The PDK used here is IHP SG13G2 with a modified .lib file: the timing, capacitance and power values were changed, while the .lef, .gds and wire RC files are unchanged. All results below are for the modified .lib, and differ from what the original PDK gives.

[src/rtl/shift_issue_reg.sv]
// Decode-to-shifter pipeline register: captures one shift per handshake and forwards rs1/rs2.
// Optional performance counters are enabled with `define SHIFT_ISSUE_PERF_EN.
module shift_issue_reg (
  input  logic        clk,
  input  logic        rst,
  input  logic        flush,
  input  logic        in_valid,
  output logic        in_ready,
  input  logic [4:0]  in_rs1_addr,
  input  logic [4:0]  in_rs2_addr,
  input  logic [4:0]  in_rd_addr,
  input  logic [31:0] in_rs1_data,
  input  logic [31:0] in_rs2_data,
  input  logic [4:0]  in_imm_shamt,
  input  logic        in_use_imm,
  input  logic [2:0]  in_funct3,
  input  logic        in_funct7b5,
  input  logic        mem_wr_en,
  input  logic [4:0]  mem_rd_addr,
  input  logic [31:0] mem_rd_data,
  input  logic        wb_wr_en,
  input  logic [4:0]  wb_rd_addr,
  input  logic [31:0] wb_rd_data,
  output logic        out_valid,
  input  logic        out_ready,
  output logic [31:0] out_in,
  output logic [4:0]  out_shamt,
  output logic [1:0]  out_alu,
  output logic [4:0]  out_rd,
  output logic        out_illegal
`ifdef SHIFT_ISSUE_PERF_EN
  ,
  output logic [31:0] perf_issued,
  output logic [31:0] perf_stall
`endif
);

  logic        valid_reg;
  logic [31:0] in_reg;
  logic [4:0]  shamt_reg;
  logic [1:0]  alu_reg;
  logic [4:0]  rd_reg;
  logic        illegal_reg;

  logic        load;
  logic [1:0]  alu_next;
  logic        illegal_next;
  logic [4:0]  shamt_next;

  logic [4:0]  src_addr [2];
  logic [31:0] src_rf   [2];
  logic [31:0] src_fwd  [2];
  logic        unused_rs2_hi;

  assign src_addr[0] = in_rs1_addr;
  assign src_addr[1] = in_rs2_addr;
  assign src_rf[0]   = in_rs1_data;
  assign src_rf[1]   = in_rs2_data;

  // EX/MEM result is younger than MEM/WB, so it wins when both target the same register.
  generate
    for (genvar gi = 0; gi < 2; gi++) begin : g_fwd
      always_comb begin
        src_fwd[gi] = src_rf[gi];
        if (src_addr[gi] == 5'd0)
          src_fwd[gi] = 32'd0;
        else if (mem_wr_en && (mem_rd_addr == src_addr[gi]))
          src_fwd[gi] = mem_rd_data;
        else if (wb_wr_en && (wb_rd_addr == src_addr[gi]))
          src_fwd[gi] = wb_rd_data;
      end
    end
  endgenerate

  // Only the low five bits of rs2 form a shift amount.
  assign unused_rs2_hi = ^src_fwd[1][31:5];
  assign shamt_next    = in_use_imm ? in_imm_shamt : src_fwd[1][4:0];

  always_comb begin
    alu_next     = 2'b11;
    illegal_next = 1'b1;
    if ((in_funct3 == 3'b001) && !in_funct7b5) begin
      alu_next     = 2'b00;
      illegal_next = 1'b0;
    end else if (in_funct3 == 3'b101) begin
      alu_next     = in_funct7b5 ? 2'b01 : 2'b10;
      illegal_next = 1'b0;
    end
  end

  assign in_ready = !valid_reg || out_ready || flush;
  assign load     = in_valid && in_ready && !flush;

  always_ff @(posedge clk) begin
    if (rst) begin
      valid_reg   <= 1'b0;
      in_reg      <= 32'd0;
      shamt_reg   <= 5'd0;
      alu_reg     <= 2'b11;
      rd_reg      <= 5'd0;
      illegal_reg <= 1'b0;
    end else if (flush) begin
      valid_reg <= 1'b0;
    end else if (load) begin
      valid_reg   <= 1'b1;
      in_reg      <= src_fwd[0];
      shamt_reg   <= shamt_next;
      alu_reg     <= alu_next;
      rd_reg      <= in_rd_addr;
      illegal_reg <= illegal_next;
    end else if (valid_reg && out_ready) begin
      valid_reg <= 1'b0;
    end
  end

  assign out_valid   = valid_reg;
  assign out_in      = in_reg;
  assign out_shamt   = shamt_reg;
  assign out_alu     = alu_reg;
  assign out_rd      = rd_reg;
  assign out_illegal = illegal_reg;

`ifdef SHIFT_ISSUE_PERF_EN
  logic [31:0] issued_reg;
  logic [31:0] stall_reg;

  // Both counters stick at all-ones rather than wrapping.
  always_ff @(posedge clk) begin
    if (rst) begin
      issued_reg <= 32'd0;
      stall_reg  <= 32'd0;
    end else begin
      if (load && (issued_reg != 32'hFFFF_FFFF))
        issued_reg <= issued_reg + 32'd1;
      if (valid_reg && !out_ready && (stall_reg != 32'hFFFF_FFFF))
        stall_reg <= stall_reg + 32'd1;
    end
  end

  assign perf_issued = issued_reg;
  assign perf_stall  = stall_reg;
`endif

endmodule

[config.mk]
export PLATFORM = ihp-sg13g2
export DESIGN_NAME = shift_issue_reg
export DESIGN_NICKNAME = d
export VERILOG_FILES = /design/src/rtl/shift_issue_reg.sv
export SDC_FILE = /design/constraint.sdc
export NUM_CORES = 1
export LEC_CHECK = 0
export BUFFER_PORTS_ARGS = -buffer_cell sg13g2_buf_4
export CAP_MARGIN = 20
export CORE_MARGIN = 20
export CORE_UTILIZATION = 41
export CTS_CLUSTER_DIAMETER = 150
export DETAILED_ROUTE_END_ITERATION = 7
export GPL_TIMING_DRIVEN = 0
export LIB_FILES = /design/modified/sg13g2_stdcell_typ_1p20V_25C.lib
export PLACE_DENSITY = 0.79
export SLEW_MARGIN = 5
export SYNTH_ARGS = -nofsm -noshare
export SYNTH_HDL_FRONTEND = slang
export SYNTH_SLANG_ARGS = --single-unit
[constraint.sdc]
create_clock -name clk -period 1.2 [get_ports clk]
set_input_delay 0.12 -clock clk [delete_from_list [all_inputs] [get_ports clk]]
set_output_delay 0.12 -clock clk [all_outputs]
set_load 0.005 [all_outputs]
[ihp-sg13g2_excerpts/config.mk]
# From ihp-sg13g2/config.mk (excerpt)
# A value set with ?= is a default, which the design's own settings replace.
export DONT_USE_CELLS += \
sg13g2_lgcp_1 \
sg13g2_sighold \
sg13g2_slgcp_1 \
sg13g2_dfrbp_2
export CORE_MARGIN ?= 17.5
export PLACE_DENSITY ?= 0.65
export MIN_ROUTING_LAYER    ?= Metal2
export MAX_ROUTING_LAYER    ?= Metal5
[ihp-sg13g2_excerpts/tech.lef]
# From ihp-sg13g2/lef/sg13g2_tech.lef (excerpt)
LAYER Metal2
  TYPE ROUTING ;
  DIRECTION VERTICAL ;
  PITCH 0.48 ;
  WIDTH 0.20 ;
END Metal2
LAYER Metal3
  TYPE ROUTING ;
  DIRECTION HORIZONTAL ;
  PITCH 0.42 ;
  WIDTH 0.20 ;
END Metal3
LAYER Metal4
  TYPE ROUTING ;
  DIRECTION VERTICAL ;
  PITCH 0.48 ;
  WIDTH 0.20 ;
END Metal4
LAYER Metal5
  TYPE ROUTING ;
  DIRECTION HORIZONTAL ;
  PITCH 0.42 ;
  WIDTH 0.20 ;
END Metal5
# From ihp-sg13g2/lef/sg13g2_stdcell.lef (excerpt)
SITE CoreSite
  CLASS CORE ;
  SIZE 0.48 BY 3.78 ;
END CoreSite
[ihp-sg13g2_excerpts/setRC.tcl]
# From ihp-sg13g2/setRC.tcl (excerpt)
# Resistance in kohm and capacitance in pF, per um of wire. Final timing uses extracted values instead.
set_layer_rc -layer Metal2 -resistance 2.53519E-03 -capacitance 1.69121E-04
set_layer_rc -layer Metal3 -resistance 1.54329E-03 -capacitance 1.82832E-04
set_layer_rc -layer Metal4 -resistance 6.31424E-04 -capacitance 1.66454E-04
set_layer_rc -layer Metal5 -resistance 6.84051E-04 -capacitance 8.57431E-05
set_wire_rc -signal -resistance 2.07259E-03 -capacitance 1.73072E-04
set_wire_rc -clock -resistance 2.48603E-03 -capacitance 1.44812E-04
[ihp-sg13g2_excerpts/modified/cells.lib]
/* modified .lib (not the original values) */
/* An excerpt, not the whole library; the values are the modified ones that the flow read. Cells:
   for some kinds of gate, the type with the most total area after synthesis of the first run. It
   also covers part of the worst setup path after synthesis of the first run. Some of that path's
   arcs have their delay table, with only the index points near the path's slews and loads. Where
   several tables fit an arc's edges, the slowest sets its delay; tables that set no delay on this
   path are left out. The other tables are samples, cut to their first index points. Everything else
   is left out. */
/* /design/modified/sg13g2_stdcell_typ_1p20V_25C.lib (modified) */
library (sg13g2_stdcell_typ_1p20V_25C) {
  delay_model : table_lookup;
  capacitive_load_unit (1,pf);
  leakage_power_unit : "1pW";
  time_unit : "1ns";
  voltage_unit : "1V";
  nom_voltage : 1.2;
  power_lut_template (POWER_7x7ds1) {
    variable_1 : input_transition_time;
    variable_2 : total_output_net_capacitance;
  }
  lu_table_template (TIMING_DELAY_7x7ds1) {
    variable_1 : input_net_transition;
    variable_2 : total_output_net_capacitance;
  }
  power_lut_template (passive_POWER_7x1ds1) {
    variable_1 : input_transition_time;
  }
  cell (sg13g2_a221oi_1) {
    area : 14.5152;
    cell_leakage_power : 123.128;
    pin (Y) {
      direction : "output";
      function : "!((A1*A2)+(B1*B2)+C1)";
      max_capacitance : 0.3;
      timing () {
        related_pin : "A2";
        timing_sense : negative_unate;
        timing_type : combinational;
        when : "(A1 * B1 * !B2 * !C1)";
        cell_rise (TIMING_DELAY_7x7ds1) {
          index_1 ("0.0186, 0.0966");
          index_2 ("0.001, 0.0234");
          values ( \
            "0.1376, 0.369204", \
            "0.17271, 0.405771" \
          );
        }
      }
      internal_power () {
        related_pin : "C1";
        rise_power (POWER_7x7ds1) {
          index_1 ("0.0186, 0.0966, 0.174");
          index_2 ("0.001, 0.0234");
          values ( \
            "0.00314908, 0.00341311", \
            "0.00302801, 0.00321117", \
            "0.00314174, 0.00321535" \
          );
        }
      }
    }
    pin (A1) {
      direction : "input";
      capacitance : 0.0033522;
    }
    pin (A2) {
      direction : "input";
      capacitance : 0.00339279;
    }
    pin (B1) {
      direction : "input";
      capacitance : 0.00330472;
    }
    pin (B2) {
      direction : "input";
      capacitance : 0.00341327;
    }
    pin (C1) {
      direction : "input";
      capacitance : 0.00322717;
    }
  }
  cell (sg13g2_and3_1) {
    area : 12.7008;
    cell_leakage_power : 71.8644;
    pin (X) {
      direction : "output";
      function : "(A*B*C)";
      max_capacitance : 0.3;
      timing () {
        related_pin : "A";
        timing_sense : positive_unate;
        timing_type : combinational;
        cell_rise (TIMING_DELAY_7x7ds1) {
          index_1 ("0.0186, 0.0966, 0.174");
          index_2 ("0.001, 0.0234, 0.039");
          values ( \
            "0.120467, 0.221781, 0.280691", \
            "0.163078, 0.265076, 0.324372", \
            "0.194098, 0.298153, 0.357478" \
          );
        }
      }
    }
    pin (A) {
      direction : "input";
      capacitance : 0.00306822;
    }
    pin (B) {
      direction : "input";
      capacitance : 0.00304244;
    }
    pin (C) {
      direction : "input";
      capacitance : 0.0030522;
    }
  }
  cell (sg13g2_buf_1) {
    area : 7.2576;
    cell_leakage_power : 54.0553;
    pin (X) {
      direction : "output";
      function : "A";
      max_capacitance : 0.3;
    }
    pin (A) {
      direction : "input";
      capacitance : 0.00271607;
    }
  }
  cell (sg13g2_buf_4) {
    area : 14.5152;
    pin (X) {
      direction : "output";
      function : "A";
      max_capacitance : 1.2;
      timing () {
        related_pin : "A";
        timing_sense : positive_unate;
        timing_type : combinational;
        cell_fall (TIMING_DELAY_7x7ds1) {
          index_1 ("0.0186, 0.0966, 0.174, 0.3294");
          index_2 ("0.001, 0.0936, 0.156");
          values ( \
            "0.0586979, 0.119047, 0.152335", \
            "0.0938544, 0.155152, 0.188587", \
            "0.117053, 0.180312, 0.213717", \
            "0.150065, 0.217877, 0.251398" \
          );
        }
      }
    }
    pin (A) {
      direction : "input";
      capacitance : 0.00444258;
    }
  }
  cell (sg13g2_buf_8) {
    area : 23.5872;
    pin (X) {
      direction : "output";
      function : "A";
      max_capacitance : 2.4;
      timing () {
        related_pin : "A";
        timing_sense : positive_unate;
        timing_type : combinational;
        cell_fall (TIMING_DELAY_7x7ds1) {
          index_1 ("0.0186, 0.0966");
          index_2 ("0.001, 0.1872, 0.312");
          values ( \
            "0.0592584, 0.120869, 0.154444", \
            "0.0941861, 0.156934, 0.190565" \
          );
        }
      }
    }
    pin (A) {
      direction : "input";
      capacitance : 0.0102789;
    }
  }
  cell (sg13g2_dfrbpq_1) {
    area : 48.9888;
    cell_leakage_power : 275.679;
    pin (Q) {
      direction : "output";
      function : "IQ";
      max_capacitance : 0.3;
      timing () {
        related_pin : "CLK";
        timing_sense : non_unate;
        timing_type : rising_edge;
        cell_rise (TIMING_DELAY_7x7ds1) {
          index_1 ("0.0186, 0.0966");
          index_2 ("0.001, 0.0234");
          values ( \
            "0.135991, 0.192754", \
            "0.168678, 0.225941" \
          );
        }
      }
    }
    pin (CLK) {
      direction : "input";
      capacitance : 0.00362828;
      internal_power () {
        rise_power (passive_POWER_7x1ds1) {
          index_1 ("0.0186, 0.0966");
          values ( \
            "0.00872697, 0.0084218" \
          );
        }
      }
    }
    pin (D) {
      direction : "input";
      capacitance : 0.0018597;
    }
    pin (RESET_B) {
      direction : "input";
      capacitance : 0.00666352;
    }
    ff (IQ,IQN) {
      clear : "RESET_B'";
      clocked_on : "CLK";
      next_state : "D";
    }
  }
  cell (sg13g2_inv_1) {
    area : 5.4432;
    cell_leakage_power : 26.4613;
    pin (Y) {
      direction : "output";
      function : "!(A)";
      max_capacitance : 0.3;
      timing () {
        related_pin : "A";
        timing_sense : negative_unate;
        timing_type : combinational;
        cell_rise (TIMING_DELAY_7x7ds1) {
          index_1 ("0.0186, 0.0966, 0.174");
          index_2 ("0.001, 0.0234");
          values ( \
            "0.020976, 0.0865948", \
            "0.0406301, 0.129927", \
            "0.0504485, 0.164251" \
          );
        }
      }
    }
    pin (A) {
      direction : "input";
      capacitance : 0.00410045;
    }
  }
  cell (sg13g2_mux2_1) {
    area : 18.144;
    cell_leakage_power : 120.706;
    pin (X) {
      direction : "output";
      function : "(!S*A0)+(S*A1)";
      max_capacitance : 0.3;
      timing () {
        related_pin : "A0";
        timing_sense : positive_unate;
        timing_type : combinational;
        cell_rise (TIMING_DELAY_7x7ds1) {
          index_1 ("0.0186, 0.0966");
          index_2 ("0.001, 0.0234, 0.039");
          values ( \
            "0.0668757, 0.126655, 0.16423", \
            "0.0969375, 0.156998, 0.194655" \
          );
        }
      }
    }
    pin (A0) {
      direction : "input";
      capacitance : 0.0030308;
    }
    pin (A1) {
      direction : "input";
      capacitance : 0.00314422;
    }
    pin (S) {
      direction : "input";
      capacitance : 0.00550484;
    }
  }
  cell (sg13g2_nand2_1) {
    area : 7.2576;
    cell_leakage_power : 34.9356;
    pin (Y) {
      direction : "output";
      function : "!(A*B)";
      max_capacitance : 0.3;
    }
    pin (A) {
      direction : "input";
      capacitance : 0.00308795;
    }
    pin (B) {
      direction : "input";
      capacitance : 0.00318659;
    }
  }
  cell (sg13g2_nand3_1) {
    area : 9.072;
    pin (Y) {
      direction : "output";
      function : "!(A*B*C)";
      max_capacitance : 0.3;
      timing () {
        related_pin : "B";
        timing_sense : negative_unate;
        timing_type : combinational;
        cell_fall (TIMING_DELAY_7x7ds1) {
          index_1 ("0.0966, 0.174, 0.3294");
          index_2 ("0.001, 0.0234");
          values ( \
            "0.0967471, 0.272139", \
            "0.117653, 0.310625", \
            "0.145841, 0.376403" \
          );
        }
      }
    }
    pin (A) {
      direction : "input";
      capacitance : 0.00308135;
    }
    pin (B) {
      direction : "input";
      capacitance : 0.00322015;
    }
    pin (C) {
      direction : "input";
      capacitance : 0.00318771;
    }
  }
  cell (sg13g2_nor4_1) {
    area : 10.8864;
    cell_leakage_power : 46.888;
    pin (Y) {
      direction : "output";
      function : "!(A+B+C+D)";
      max_capacitance : 0.3;
    }
    pin (A) {
      direction : "input";
      capacitance : 0.00310622;
    }
    pin (B) {
      direction : "input";
      capacitance : 0.00312312;
    }
    pin (C) {
      direction : "input";
      capacitance : 0.00309122;
    }
    pin (D) {
      direction : "input";
      capacitance : 0.00294589;
    }
  }
  cell (sg13g2_nor4_2) {
    area : 21.7728;
    pin (Y) {
      direction : "output";
      function : "!(A+B+C+D)";
      max_capacitance : 0.6;
      timing () {
        related_pin : "A";
        timing_sense : negative_unate;
        timing_type : combinational;
        cell_rise (TIMING_DELAY_7x7ds1) {
          index_1 ("0.0186, 0.0966");
          index_2 ("0.001, 0.0468");
          values ( \
            "0.104532, 0.362947", \
            "0.12846, 0.387393" \
          );
        }
      }
    }
    pin (A) {
      direction : "input";
      capacitance : 0.00598924;
    }
    pin (B) {
      direction : "input";
      capacitance : 0.00594585;
    }
    pin (C) {
      direction : "input";
      capacitance : 0.00589894;
    }
    pin (D) {
      direction : "input";
      capacitance : 0.00575533;
    }
  }
  cell (sg13g2_o21ai_1) {
    area : 9.072;
    cell_leakage_power : 83.5824;
    pin (Y) {
      direction : "output";
      function : "!((A1+A2)*B1)";
      max_capacitance : 0.3;
      timing () {
        related_pin : "A1";
        timing_sense : negative_unate;
        timing_type : combinational;
        cell_fall (TIMING_DELAY_7x7ds1) {
          index_1 ("0.0186, 0.0966, 0.174");
          index_2 ("0.001, 0.0234");
          values ( \
            "0.0393913, 0.120176", \
            "0.0622304, 0.150072", \
            "0.0764031, 0.175353" \
          );
        }
      }
      internal_power () {
        related_pin : "B1";
        rise_power (POWER_7x7ds1) {
          index_1 ("0.0186, 0.0966");
          index_2 ("0.001, 0.0234");
          values ( \
            "0.00101842, 0.00132726", \
            "0.000926194, 0.00118532" \
          );
        }
      }
    }
    pin (A1) {
      direction : "input";
      capacitance : 0.003911;
    }
    pin (A2) {
      direction : "input";
      capacitance : 0.0038751;
    }
    pin (B1) {
      direction : "input";
      capacitance : 0.00372317;
    }
  }
  cell (sg13g2_or2_1) {
    area : 9.072;
    cell_leakage_power : 93.0649;
    pin (X) {
      direction : "output";
      function : "(A+B)";
      max_capacitance : 0.3;
      timing () {
        related_pin : "A";
        timing_sense : positive_unate;
        timing_type : combinational;
        cell_rise (TIMING_DELAY_7x7ds1) {
          index_1 ("0.0186, 0.0966, 0.174");
          index_2 ("0.001, 0.0234, 0.039");
          values ( \
            "0.0665127, 0.144362, 0.195613", \
            "0.110366, 0.188833, 0.240147", \
            "0.138646, 0.21814, 0.269405" \
          );
        }
      }
    }
    pin (A) {
      direction : "input";
      capacitance : 0.00316;
    }
    pin (B) {
      direction : "input";
      capacitance : 0.00294031;
    }
  }
  cell (sg13g2_tiehi) {
    area : 7.2576;
    cell_leakage_power : 37.743;
    pin (L_HI) {
      direction : "output";
      function : "1";
    }
  }
  cell (sg13g2_xor2_1) {
    area : 14.5152;
    cell_leakage_power : 99.8012;
    pin (X) {
      direction : "output";
      function : "(A^B)";
      max_capacitance : 0.3;
      timing () {
        related_pin : "A";
        timing_sense : positive_unate;
        timing_type : combinational;
        when : "!B";
        cell_fall (TIMING_DELAY_7x7ds1) {
          index_1 ("0.0186, 0.0966");
          index_2 ("0.001, 0.0234, 0.039");
          values ( \
            "0.101682, 0.17306, 0.214141", \
            "0.135235, 0.20779, 0.249074" \
          );
        }
      }
    }
    pin (A) {
      direction : "input";
      capacitance : 0.00723904;
    }
    pin (B) {
      direction : "input";
      capacitance : 0.00647087;
    }
  }
}
(results with the modified .lib)
Cells and area after synthesis of the first run, for the excerpt's cell types
- instances and area (library cell ; count ; total area (um^2)):
    dfrbpq_1 ; 46 ; 2253.5
    o21ai_1 ; 70 ; 635.0
    a221oi_1 ; 33 ; 479.0
    and3_1 ; 34 ; 431.8
    nand2_1 ; 49 ; 355.6
    xor2_1 ; 16 ; 232.2
    buf_1 ; 24 ; 174.2
    inv_1 ; 20 ; 108.9
    mux2_1 ; 5 ; 90.7
    nor4_1 ; 7 ; 76.2
    buf_8 ; 3 ; 70.8
    nor4_2 ; 1 ; 21.8
    or2_1 ; 2 ; 18.1
    buf_4 ; 1 ; 14.5
    nand3_1 ; 1 ; 9.1
    tiehi ; 1 ; 7.3
    other types (13) ; 54 ; 542.3
    all cells ; 367 ; 5521.0

Slew, load and delay along the worst setup path after synthesis of the first run
No wires, ideal clock.
- path kind: input-to-reg
- input arrival: 0.1200 ns
- arc by arc (library cell ; timing arc ; edges ; slew at the input (ns) ; fanout ; output load (pF) ; arc delay (ns) ; arrival at the output (ns)):
    xor2_1 ; A to X ; fall to fall ; 0.0000 ; 1 ; 0.0061 ; 0.1097 ; 0.2297
    nor4_2 ; A to Y ; fall to rise ; 0.0622 ; 6 ; 0.0199 ; 0.2246 ; 0.4544
    nand3_1 ; B to Y ; rise to fall ; 0.2138 ; 1 ; 0.0042 ; 0.1543 ; 0.6086
    buf_4 ; A to X ; fall to fall ; 0.1022 ; 5 ; 0.0370 ; 0.1194 ; 0.7281
    buf_8 ; A to X ; fall to fall ; 0.0421 ; 10 ; 0.0334 ; 0.0806 ; 0.8086
    a221oi_1 ; A2 to Y ; fall to rise ; 0.0270 ; 1 ; 0.0040 ; 0.1726 ; 0.9812
    o21ai_1 ; A1 to Y ; rise to fall ; 0.1407 ; 1 ; 0.0019 ; 0.0740 ; 1.0552
- data arrival time: 1.0552 ns
- required time: 1.0918 ns
- setup slack: 0.0365 ns

(results with the modified .lib)
==> results of run 1 <==
[worst max-delay path, cell delays in order]
cell,delay (ps)
sg13g2_buf_4,60
sg13g2_xor2_1,130
sg13g2_nor4_2,230
sg13g2_nand3_1,160
sg13g2_buf_4,130
sg13g2_buf_8,80
sg13g2_buf_4,90
sg13g2_a221oi_1,230
sg13g2_o21ai_1,90
[metal layers]
layer / wire length [um] / track usage [%] / part of all wire [%]
Metal2: 9370 / 26.3 / 51
Metal3: 8290 / 15.6 / 45
Metal4: 638 / 0 / 3.5
Metal5: 0 / 0 / 0
[cells by family (layout without fill, tap and decap cells)]
kind of cell,count (synthesis),after routing,synth area share (%)
XOR/XNOR,20,20,5.26
multiplexers,5,5,1.64
flip-flops,46,46,40.8
AO/OA/AOI/OAI,126,126,24.5
other,1,46,0.131
AND/OR/NAND/NOR,118,118,20.5
buffers and inverters,51,292,7.16
[state kept, by name (all words and copies together), names as in the netlist]
signal	cells
out_illegal	1
out_shamt	5
out_valid	1
out_in	32
out_alu	2
out_rd	5
[path summary, 6_finish.rpt]
| kind | slack [ps] | cells past startpoint | startpoint | endpoint |
|---|---|---|---|---|
| max | 20 | 9 | in_rs1_addr[3] | out_in[14] |
| min | 80 | 3 | in_rd_addr[1] | out_rd[1] |
| max reg2reg | 100 | 8 | out_valid | out_in[25] |
| min reg2reg | 270 | 2 | out_in[20] | out_in[20] |
[report_power, final]
| group | internal (mW) | switching, mW |
|---|---|---|
| Clock | 0.261 | 0.416 |
| Sequential | 1.71 | 0.0316 |
| Combinational | 0.399 | 0.333 |
| Total | 2.37 | 0.780 |
[what timing repair did]
| item | CTS | global route |
|---|---|---|
| setup endpoints to repair | 34 | 27 |
| setup buffers | 5 | 10 |
| pin swaps | 10 | 15 |
| gates resized for setup | 9 | 14 |
[layout by cell type (no fill, tap or decap), types with 7 or more instances in the layout]
master,synthesis,layout
sg13g2_and3_1,34,34
sg13g2_nand2_1,49,48
sg13g2_o21ai_1,70,70
sg13g2_nor2_1,8,7
sg13g2_buf_4,1,204
sg13g2_dfrbpq_1,46,46
sg13g2_inv_1,20,22
sg13g2_tiehi,1,46
sg13g2_buf_2,3,14
sg13g2_xor2_1,16,16
sg13g2_buf_1,24,49
sg13g2_a21oi_1,12,12
sg13g2_a221oi_1,33,33
[final cells by class]
type                            count  share of cell area, %
Tie cell                           46                   3.67
Clock inverter                      2                  0.120
Sequential cell                    46                   24.7
Multi-Input combinational cell    269                   31.7
Timing Repair Buffer              231                   34.1
Clock buffer                        9                   1.43
Inverter                           20                   1.20
Buffer                             30                   3.09
==> results by stage, run 1 <==
Place:
- The placement-stage cell area is 8790 um^2.
- In this run the tool buffered the top-level ports with 189 buffer cells.
- The final weighted congestion in routability-driven placement is 0.580.
- Prior to clock tree synthesis, the placed netlist has a worst setup slack of -459 ps.
- Once detailed placement completed, the half-perimeter wirelength came to approximately 16000 um.
- In this run, placement finished with an instance count of roughly 630.

Floorplan:
- The width of the die is approximately 160 um.
- The initial utilization of the core area, before any placement, comes to between 40 and 50%.
- The floorplan has 29 rows.
- The die footprint is roughly 24000 um^2.
- The core region area is around 13000 um^2.
- During I/O placement, the number of pins put on the boundary was 217.
- The flow inserted 0 tap cells.
- The height of the chip is between 150 and 200 um.

Synthesis:
- The gate count of the mapped netlist is roughly 370.
- sg13g2_dfrbpq_1 takes more of the synthesized area than any other cell.
- The area of the mapped netlist is 5520 um^2.
- The most used flip-flop cell after synthesis is sg13g2_dfrbpq_1.
- By count the netlist is led by 70 x sg13g2_o21ai_1, 49 x sg13g2_nand2_1, 46 x sg13g2_dfrbpq_1.
- The area share of the largest cell type after synthesis is 40.8%.
- The number of register bits inferred by synthesis is 46.
- The most common cell in the synthesized netlist is sg13g2_o21ai_1.
- Yosys attributes the largest share of cell area to sg13g2_dfrbpq_1 41%, sg13g2_o21ai_1 12%, sg13g2_a221oi_1 8.7%.
- Of the synthesized area, sequential elements account for 40.8%.
- The mean instance size in the synthesized netlist is 15.0 um^2.
- For this run, the number of Yosys warnings is 1.
- The count of different cell masters after synthesis is 29.

Finish:
- After filler insertion, the fill cell instance count of the layout stands at 630.
- The diode insertion count for antenna repair is 0.
- The register area is between 2000 and 2500 um^2.
- Once layout is done, the placed cells without fillers occupy roughly 9100 um^2.
- The layout-stage area growth over the synthesis result is 64.9%.
- For this run, the number of standard cells in the final layout without fillers is 653.
- Cells fill between 70% and 80% of the core in the end.
- The fraction of layout instances using a drive strength above 1 is 35.1%.
- The net count of the finished layout is roughly 820.
- The area of combinational cells with multiple inputs is a little under 3000 um^2.

Global routing:
- Global routing used 10.2% of the available tracks across all layers.
- The initial antenna violation count is 0.
- Entering global routing, the biggest net connects 9 pins.
- The first global-routing pass estimated 27200 um of wire.
- The number of global-route vias before repair was approximately 3700.
- The global-route congestion overflow total is 0.

Pwr:
- The maximum VDD drop is between 5000 and 6000 uV.
- Summed over all cells, the static leakage comes to 174 nW.
- The design draws about 3.1 mW.
- The total power divided by cell area is 346 nW/um^2.

Job:
- The tool flagged a number of max-cap violations equal to 0.

Worst setup path:
- The data required time at the worst endpoint is approximately 1300 ps.
- The worst setup path is captured at a register.
- The arrival time at the worst endpoint is about 1300 ps.
- Of all nets on the critical path, the largest fanout is 8.
- The worst setup path category is in -> reg.
- The launching element type of the critical path is an input pin.

Drt:
- The initial detailed-routing violation count is approximately 220.
- The final routed DRC violation total is 0.
- The vias per cell is 5.52.
- For this block, the routed nets add up to about 18000 um of wire.
- The count of nets left with antenna violations once routing finished came out at 0.
- The first-pass iteration count of the detailed router is 4.
- The routed wirelength normalized by instance count is about 28 um.
- The total via count in the routed design is between 3000 and 4000.

STA:
- The post-route clock skew is approximately 5 ps.
- The number of max-fanout violations in the final report is 0.
- Setup violations remaining at the end of the flow were counted as 0.
- For the finished layout, the period the worst path requires is between 1000 and 1500 ps.
- Measured against its own limit, the worst slew margin works out to slightly above 80%.
- The final count of pins violating max slew was 0.
- The transition at the pin with the smallest max-transition slack is 475 ps.
- Static timing analysis puts the maximum clock frequency at approximately 850 MHz.
- The post-route worst setup slack is roughly 18 ps.
- The setup total negative slack is 0 ps.
- After layout, the worst path uses ~99% of the clock period.
- On the final layout, the worst hold slack is 76.0 ps.
- The hold violation total from the final report was 0.

Clock network:
- The number of CTS-inserted buffers is 9.
- TritonCTS built the clock tree.
- The clock drives 46 sinks.
- The clock network latency to the later pin of the worst-skew pair is 230 ps.
- The H-tree generated during clock tree synthesis spans 3 levels.
- The count of hold-fix buffers inserted at cts is 0.
- Counting along the longest clock path gives a buffer depth of 2.
- The clock tree root buffer cell is sg13g2_buf_4.
- After clock tree synthesis, the clock-pin slew on the worst setup and hold paths is approximately 50 ps.

Outcome:
- The run finished with clean final reports.

Worst hold path:
- The kind of path behind the tightest hold check is in -> reg.
No activity file was read; power rests on OpenSTA's default activity.
==> run 2, diff against run 1 <==
- SETUP_SLACK_MARGIN: default -> 0.5
(results with the modified .lib)
==> results by stage, run 2 (same netlist as run 1, synthesis figures left out) <==
Floorplan:
- The initial core utilization is 43.5% (unchanged).
- The I/O pin total was 217 (unchanged).
- The site row count is 29 (unchanged).
- The height of the chip was 156 um (unchanged).
- The core region area is 12700 um^2 (unchanged).
- The die footprint is 24400 um^2 (unchanged).
- The width of the die was 156 um (unchanged).
- The tapcell count is 0 (unchanged).

STA:
- The hold violation total from the final report is 0 (unchanged).
- The upper clock frequency limit was 879 MHz (+3.9%).
- The post-route clock skew was 5.09 ps (+0.0306 ps).
- The share of the clock period used by the worst path after layout was 94.8% (-3.7 points).
- The final hold slack is 69.9 ps (-6.08 ps).
- The final count of pins violating max slew came to 0 (unchanged).
- The minimum clock period is 1140 ps (-44.5 ps).
- The number of max-fanout violations in the final report is 0 (unchanged).
- The transition at the pin with the smallest max-transition slack is 259 ps (-217 ps).
- The worst slew margin relative to its limit came to 89.7% (+8.6 points).
- Setup repair after global routing could not meet its margin everywhere.
- The final setup violation count is 0 (unchanged).
- The post-route worst setup slack was 62.2 ps (+44.5 ps).

Worst setup path:
- The worst register-to-register path begins at out_valid.
- The most critical setup path has its endpoint at out_in[15].
- The worst setup path is captured at a register.
- The data required time at the worst endpoint was 1330 ps (about the same).
- The flop-to-flop setup slack is 110 ps (about the same).
- The largest fanout on the critical path came to 8 (unchanged).
- The critical path is of the in -> reg type.
- The launching element type of the critical path is an input pin.
- The critical path launch point is wb_rd_addr[4].
- The number of cells on the worst reg-to-reg path is 8 (unchanged).
- The arrival time at the worst endpoint was 1260 ps (-50 ps).
- The endpoint identified for the worst register-to-register timing path is out_in[20].

Finish:
- The fraction of layout instances using a drive strength above 1 was 46.2% (+11 points).
- The commonest non-fill, non-tap cell in the layout is sg13g2_buf_4.
- The diode insertion count for antenna repair came to 0 (unchanged).
- The top cell types in the final layout, fill and taps aside, are 198 x sg13g2_buf_4, 70 x sg13g2_o21ai_1, 46 x sg13g2_tiehi.
- The net count of the finished layout is 847 (+2.9%).
- The flip-flop count of the largest register, all copies and words added was 32 (unchanged).
- Compared with the post-synthesis result, the final layout area differs by 82.2%.
- The number of fillers in the final layout is 508 (-19%).

Clock network:
- The clock network latency to the later pin of the worst-skew pair is 230 ps (about the same).
- The clock sink total was 46 (unchanged).
- The H-tree depth reported by CTS is 3 (unchanged).
- The count of hold-fix buffers inserted at cts is 0 (unchanged).
- The maximum clock path buffer count was 2 (unchanged).
- The tree is rooted in a sg13g2_buf_4.
- The post-CTS clock slew at the launch and capture registers of the worst setup and hold paths was 50 ps (about the same).
- The CTS tree is built.
- The number of CTS-inserted buffers was 9 (unchanged).

Pwr:
- The power after layout was 3.32 mW (+5.4%).
- The leakage power of the design was 155 nW (-11%).
- The switching part of the total is 25.9% (+1.1 points).
- The net switching power of the design came to 0.859 mW (+10%).
- The maximum VDD drop is 4030 uV (-28%).
- The combinational share of power is 26.4% (+3.1 points).
- The power share of the clock group was 21.0% (-0.5 points).
- The total power divided by cell area is 330 nW/um^2 (-4.5%).
- The share of power burned in registers is 52.6% (-2.6 points).
- The internal power contribution is 2.46 mW (+3.9%).

Place:
- The post-placement setup slack is -453 ps (+6.37 ps).
- The placed wire-length estimate after detailed placement is 16000 um (+2.9%).
- The quantity of I/O buffers inserted on ports is 189 (unchanged).
- The final weighted congestion in routability-driven placement is 0.589 (+1.5%).

Global routing:
- The number of global-route vias before repair is 3894 (+5.2%).
- The total routing usage reported by global routing is 11.2% (+1.0 points).
- The global-route congestion overflow total was 0 (unchanged).
- The maximum number of pins on one net before global-route repair is 9 (unchanged).
- The wire length of the first global-routing pass was 29600 um (+8.8%).
- The initial antenna violation count is 0 (unchanged).

Drt:
- The routed wirelength normalized by instance count is 30.4 um (+8.5%).
- The final routed wirelength across all metal layers came to 20600 um (+13%).
- The number of antenna-violating nets in the routed design was 0 (unchanged).
- The Metal3 wire length is 9040 um (+9.0%).
- The initial detailed-routing violation count is 299 (+37%).
- The final routed DRC violation total was 0 (unchanged).
- The vias per cell came to 5.67 (+2.6%).
- The total via count in the routed design was 3836 (+6.3%).
- The routed length on Metal4 is 652 um (+2.2%).
- The Metal2 routed wirelength after detailed routing is 10900 um (+16%).
- The first-pass iteration count of the detailed router is 4 (unchanged).

Job:
- The max-cap check violation count was 0 (unchanged).

Worst hold path:
- The path class of the tightest hold or removal check is in -> reg.

Outcome:
- The run finished with clean final reports.
==> run 2: power groups by stage <==
stage	Combinational [mW]	Sequential [mW]	Clock, mW
CTS	0.839	1.74	0.719
finish	0.876	1.75	0.697
floorplan	0.262	1.75	0
global route	0.935	1.75	0.781
global placement	0.685	1.76	0
detailed placement	0.722	1.76	0
==> run 2: worst min path at each step <==
stage                   from   endpoint  slack, ps  cells past startpoint
2_1_floorplan  in_rd_addr[1]  out_rd[1]        230                      2
6_report       in_rd_addr[3]  out_rd[3]         70                      3
5_1_grt        in_rd_addr[1]  out_rd[1]         40                      3
3_3_place_gp       out_in[2]  out_in[2]        260                      2
4_1_cts        in_rd_addr[4]  out_rd[4]         50                      3
3_5_place_dp       out_in[0]  out_in[0]        260                      2
==> run 2: through the flow <==
| stage | cell area, um^2 | cells | TNS (ps) | utilization, % |
|---|---|---|---|---|
| finish | 10100 | 677 | 0 | 79.3 |
| global route | 10100 | 677 | 0 | 79.3 |
| CTS | 9900 | 673 | 0 | 78.0 |
| detailed placement | 8870 | 628 | -12800 | 69.9 |
| global placement | 8670 | 601 | -6400 | 68.4 |
| floorplan | 5930 | 412 | 0 | - |
==> run 2: area by class of cell <==
type / instances / area [um^2] / area share, %
Sequential cell: 46 / 2260 / 22.4
Tie cell: 46 / 334 / 3.32
Timing Repair Buffer: 254 / 3770 / 37.4
Buffer: 31 / 359 / 3.57
Clock inverter: 2 / 10.9 / 0.108
Clock buffer: 9 / 131 / 1.30
Inverter: 20 / 109 / 1.08
Multi-Input combinational cell: 269 / 3090 / 30.8
==> run 2: per-layer routing <==
layer   global-route usage, %  part of all wire (%)
Metal2                   29.1                    53
Metal3                   16.9                    44
Metal4                  0.228                   3.2
Metal5                      0                 0.063
==> run 2: what timing repair did <==
action / CTS / global route
endpoints found under the setup margin: 47 / 48
setup buffers: 34 / 4
endpoints found under the hold margin: 0 / 0
pin swaps: 36 / 23
gates resized for setup: 115 / 16
==> run 2: critical path: stages <==
cell,delay [ps]
sg13g2_buf_16,50
sg13g2_xor2_1,120
sg13g2_nor4_2,160
sg13g2_buf_2,120
sg13g2_buf_1,170
sg13g2_buf_2,140
sg13g2_buf_2,140
sg13g2_a221oi_1,140
sg13g2_o21ai_1,110
==> run 3, diff against run 2 <==
- clock period: 1.2 -> 1 ns (I/O delays scaled with it)
(results with the modified .lib)
==> results by stage, run 3 (same netlist as run 1, synthesis figures left out) <==
Pwr:
- The net switching power of the design is 1.11 mW (+29%).
- The power share of the clock group is 20.2% (-0.8 points).
- The leakage power of the design is 135 nW (-13%).
- The combinational share of power is 29.1% (+2.7 points).
- The power after layout is 4.21 mW (+27%).
- The switching part of the total is 26.3% (+0.41 points).
- The share of power burned in registers was 50.7% (-1.9 points).
- The maximum VDD drop is 5170 uV (+28%).
- The internal power contribution is 3.10 mW (+26%).
- The total power divided by cell area is 382 nW/um^2 (+16%).

STA:
- Based on the critical path, the design can be clocked at up to ~850 MHz.
- The setup total negative slack is -3390 ps (-3390 ps).
- The hold violation total from the final report is 0 (unchanged).
- The number of max-fanout violations in the final report is 0 (unchanged).
- The worst slew margin relative to its limit is 91.0% (+1.3 points).
- The post-route worst setup slack was -179 ps (-241 ps).
- Setup repair after global routing could not meet its margin everywhere.
- The final hold slack was 54.4 ps (-15.5 ps).
- In the finished design, the share of the clock period the worst path needs comes to 118%.
- The post-route clock skew came to 4.80 ps (-0.286 ps).
- Subtracting the final worst setup slack from the clock period gives between 1000 and 1500 ps.
- The final setup violation count is 39 (+39).
- The final count of pins violating max slew is 0 (unchanged).
- The transition at the pin with the smallest max-transition slack is 225 ps (-33.5 ps).

Worst setup path:
- The worst setup path category is in -> reg.
- The worst setup path is captured at a register.
- The largest fanout on the critical path is 5 (-3).
- The largest individual stage delay along the critical path comes from the cell sg13g2_a221oi_1.
- The data required time at the worst endpoint is 1130 ps (-200 ps).
- The cell class contributing the biggest share of worst-path delay is buffers and inverters.
- The cell seen most often among critical-path stages is sg13g2_buf_16.
- Walking the worst path, the cells encountered are buf_16, xor2_1, nor4_2, nand3_1, buf_4, buf_8, buf_16, buf_16, a221oi_1, o21ai_1.
- The launching element type of the critical path is an input pin.
- The count of buffer and inverter cells on the critical path was 5 (unchanged).
- The delay of the slowest cell on the worst path is 230 ps (+60 ps).
- The arrival time at the worst endpoint is 1310 ps (+50 ps).

Finish:
- The register area is 2340 um^2 (+3.5%).
- The core occupancy in the finished layout is 87.0% (+7.7 points).
- The number of fillers in the final layout came to 390 (-23%).
- The net count of the finished layout is 890 (+5.1%).
- In the layout the commonest cells are 155 x sg13g2_buf_4, 81 x sg13g2_buf_1, 70 x sg13g2_o21ai_1.
- The diode insertion count for antenna repair is 0 (unchanged).
- The fraction of layout instances using a drive strength above 1 is 49.4% (+3.2 points).
- The commonest non-fill, non-tap cell in the layout is sg13g2_buf_4.
- The flip-flop count of the largest register, all copies and words added is 32 (unchanged).
- The area of combinational cells with multiple inputs is 3090 um^2 (-0.12%).
- The non-filler instance count after layout is 720 (+6.4%).
- The layout-stage area growth over the synthesis result is 99.8%.
- The design area came to 11000 um^2 (+9.7%).

Global routing:
- The initial antenna violation count came to 0 (unchanged).
- The global-route congestion overflow total is 0 (unchanged).
- The maximum number of pins on one net before global-route repair is 9 (unchanged).
- The total routing usage reported by global routing is 11.5% (+0.34 points).
- The wire length of the first global-routing pass was 31000 um (+4.8%).
- The number of global-route vias before repair is 4090 (+5.0%).

Drt:
- The routed wirelength normalized by instance count is 31.5 um (+3.5%).
- The final routed DRC violation total came to 0 (unchanged).
- The first-pass iteration count of the detailed router is 4 (unchanged).
- The vias per cell is 5.86 (+3.3%).
- The total via count in the routed design is 4216 (+9.9%).
- The number of antenna-violating nets in the routed design was 0 (unchanged).
- The final routed wirelength across all metal layers was 22700 um (+10%).
- The initial detailed-routing violation count came to 301 (+0.67%).

Clock network:
- The post-CTS clock slew at the launch and capture registers of the worst setup and hold paths is 50 ps (about the same).
- The tree is rooted in a sg13g2_buf_4.
- The H-tree depth reported by CTS is 3 (unchanged).
- The CTS tree is built.
- The number of CTS-inserted buffers is 9 (unchanged).
- The clock sink total was 46 (unchanged).
- The clock network latency to the later pin of the worst-skew pair was 230 ps (about the same).
- The maximum clock path buffer count is 2 (unchanged).

Place:
- The final weighted congestion in routability-driven placement is 0.594 (+0.83%).
- The cell count after placement is 628 (unchanged).
- The placed wire-length estimate after detailed placement is 15800 um (-0.97%).
- The placement-stage cell area is 8870 um^2 (about the same).
- The post-placement setup slack came to -636 ps (-183 ps).
- The quantity of I/O buffers inserted on ports was 189 (unchanged).

Floorplan:
- The initial core utilization was 43.5% (unchanged).
- The site row count is 29 (unchanged).
- The I/O pin total is 217 (unchanged).
- The width of the die came to 156 um (unchanged).
- The tapcell count is 0 (unchanged).
- The core region area is 12700 um^2 (unchanged).
- The height of the chip is 156 um (unchanged).
- The die footprint is 24400 um^2 (unchanged).

Worst hold path:
- The kind of path behind the tightest hold check is in -> reg.

Job:
- The max-cap check violation count was 0 (unchanged).

Outcome:
- The checks that failed: negative setup slack.
- The run finished, with violations left.
-- run 3: changes by cell type in the layout (fill, tap and decap cells not counted), moves of 3 or more --
cell and change:
sg13g2_buf_8 +44, sg13g2_dfrbpq_1 -44, sg13g2_dfrbpq_2 +44, sg13g2_buf_1 +43, sg13g2_buf_4 -43, sg13g2_buf_2 -6, sg13g2_buf_16 +5, sg13g2_a21oi_1 +3
sg13g2_a21oi_2 -3
-- run 3: power groups by stage --
stage	registers, mW	logic (mW)	clock network, mW
floorplan	2.10	0.315	0
detailed placement	2.12	0.863	0
CTS	2.13	1.12	0.848
global placement	2.11	0.824	0
global route	2.14	1.30	0.926
finish	2.13	1.23	0.850
-- run 3: worst paths after layout --
path	start	endpoint	slack (ps)	cells after the start
min	in_rd_addr[4]	out_rd[4]	50	3
max	wb_rd_addr[4]	out_in[15]	-180	10
max reg2reg	out_valid	out_in[15]	-130	8
min reg2reg	out_in[26]	out_in[26]	290	2
-- run 3: final cells by class --
class                      instances  area share, %
timing repair buffer             297           42.3
multi-input combinational        269           28.0
sequential                        46           21.2
buffer                            31           3.27
tie                               46           3.03
clock buffer                       9           1.18
inverter                          20          0.987
clock inverter                     2         0.0987
-- run 3: metal layers --
| metal | share of wire [%] | routed length [um] | global-route usage (%) | up-vias |
|---|---|---|---|---|
| Metal2 | 53 | 12100 | 30.6 | 2015 |
| Metal3 | 42 | 9490 | 17.0 | 170 |
| Metal1 | - | - | - | 2029 |
| Metal4 | 4.7 | 1060 | 0.190 | 2 |
| Metal5 | 0.031 | 7 | 0 | - |
-- run 3: repair_timing --
| action | CTS | global route |
|---|---|---|
| endpoints found under the setup margin | 93 | 93 |
| hold buffers | 0 | 0 |
| setup buffers | 59 | 22 |
| pin swaps | 56 | 23 |
| gates cloned | 0 | 0 |
| resized for setup | 199 | 27 |
-- run 3: worst register-to-register path, stage by stage, from the launching register on --
cell	delay, ps
sg13g2_dfrbpq_2	180
sg13g2_nand2b_2	110
sg13g2_and2_2	180
sg13g2_buf_8	80
sg13g2_nor2_2	120
sg13g2_buf_2	140
sg13g2_buf_8	100
sg13g2_nand2_1	70
sg13g2_o21ai_1	50
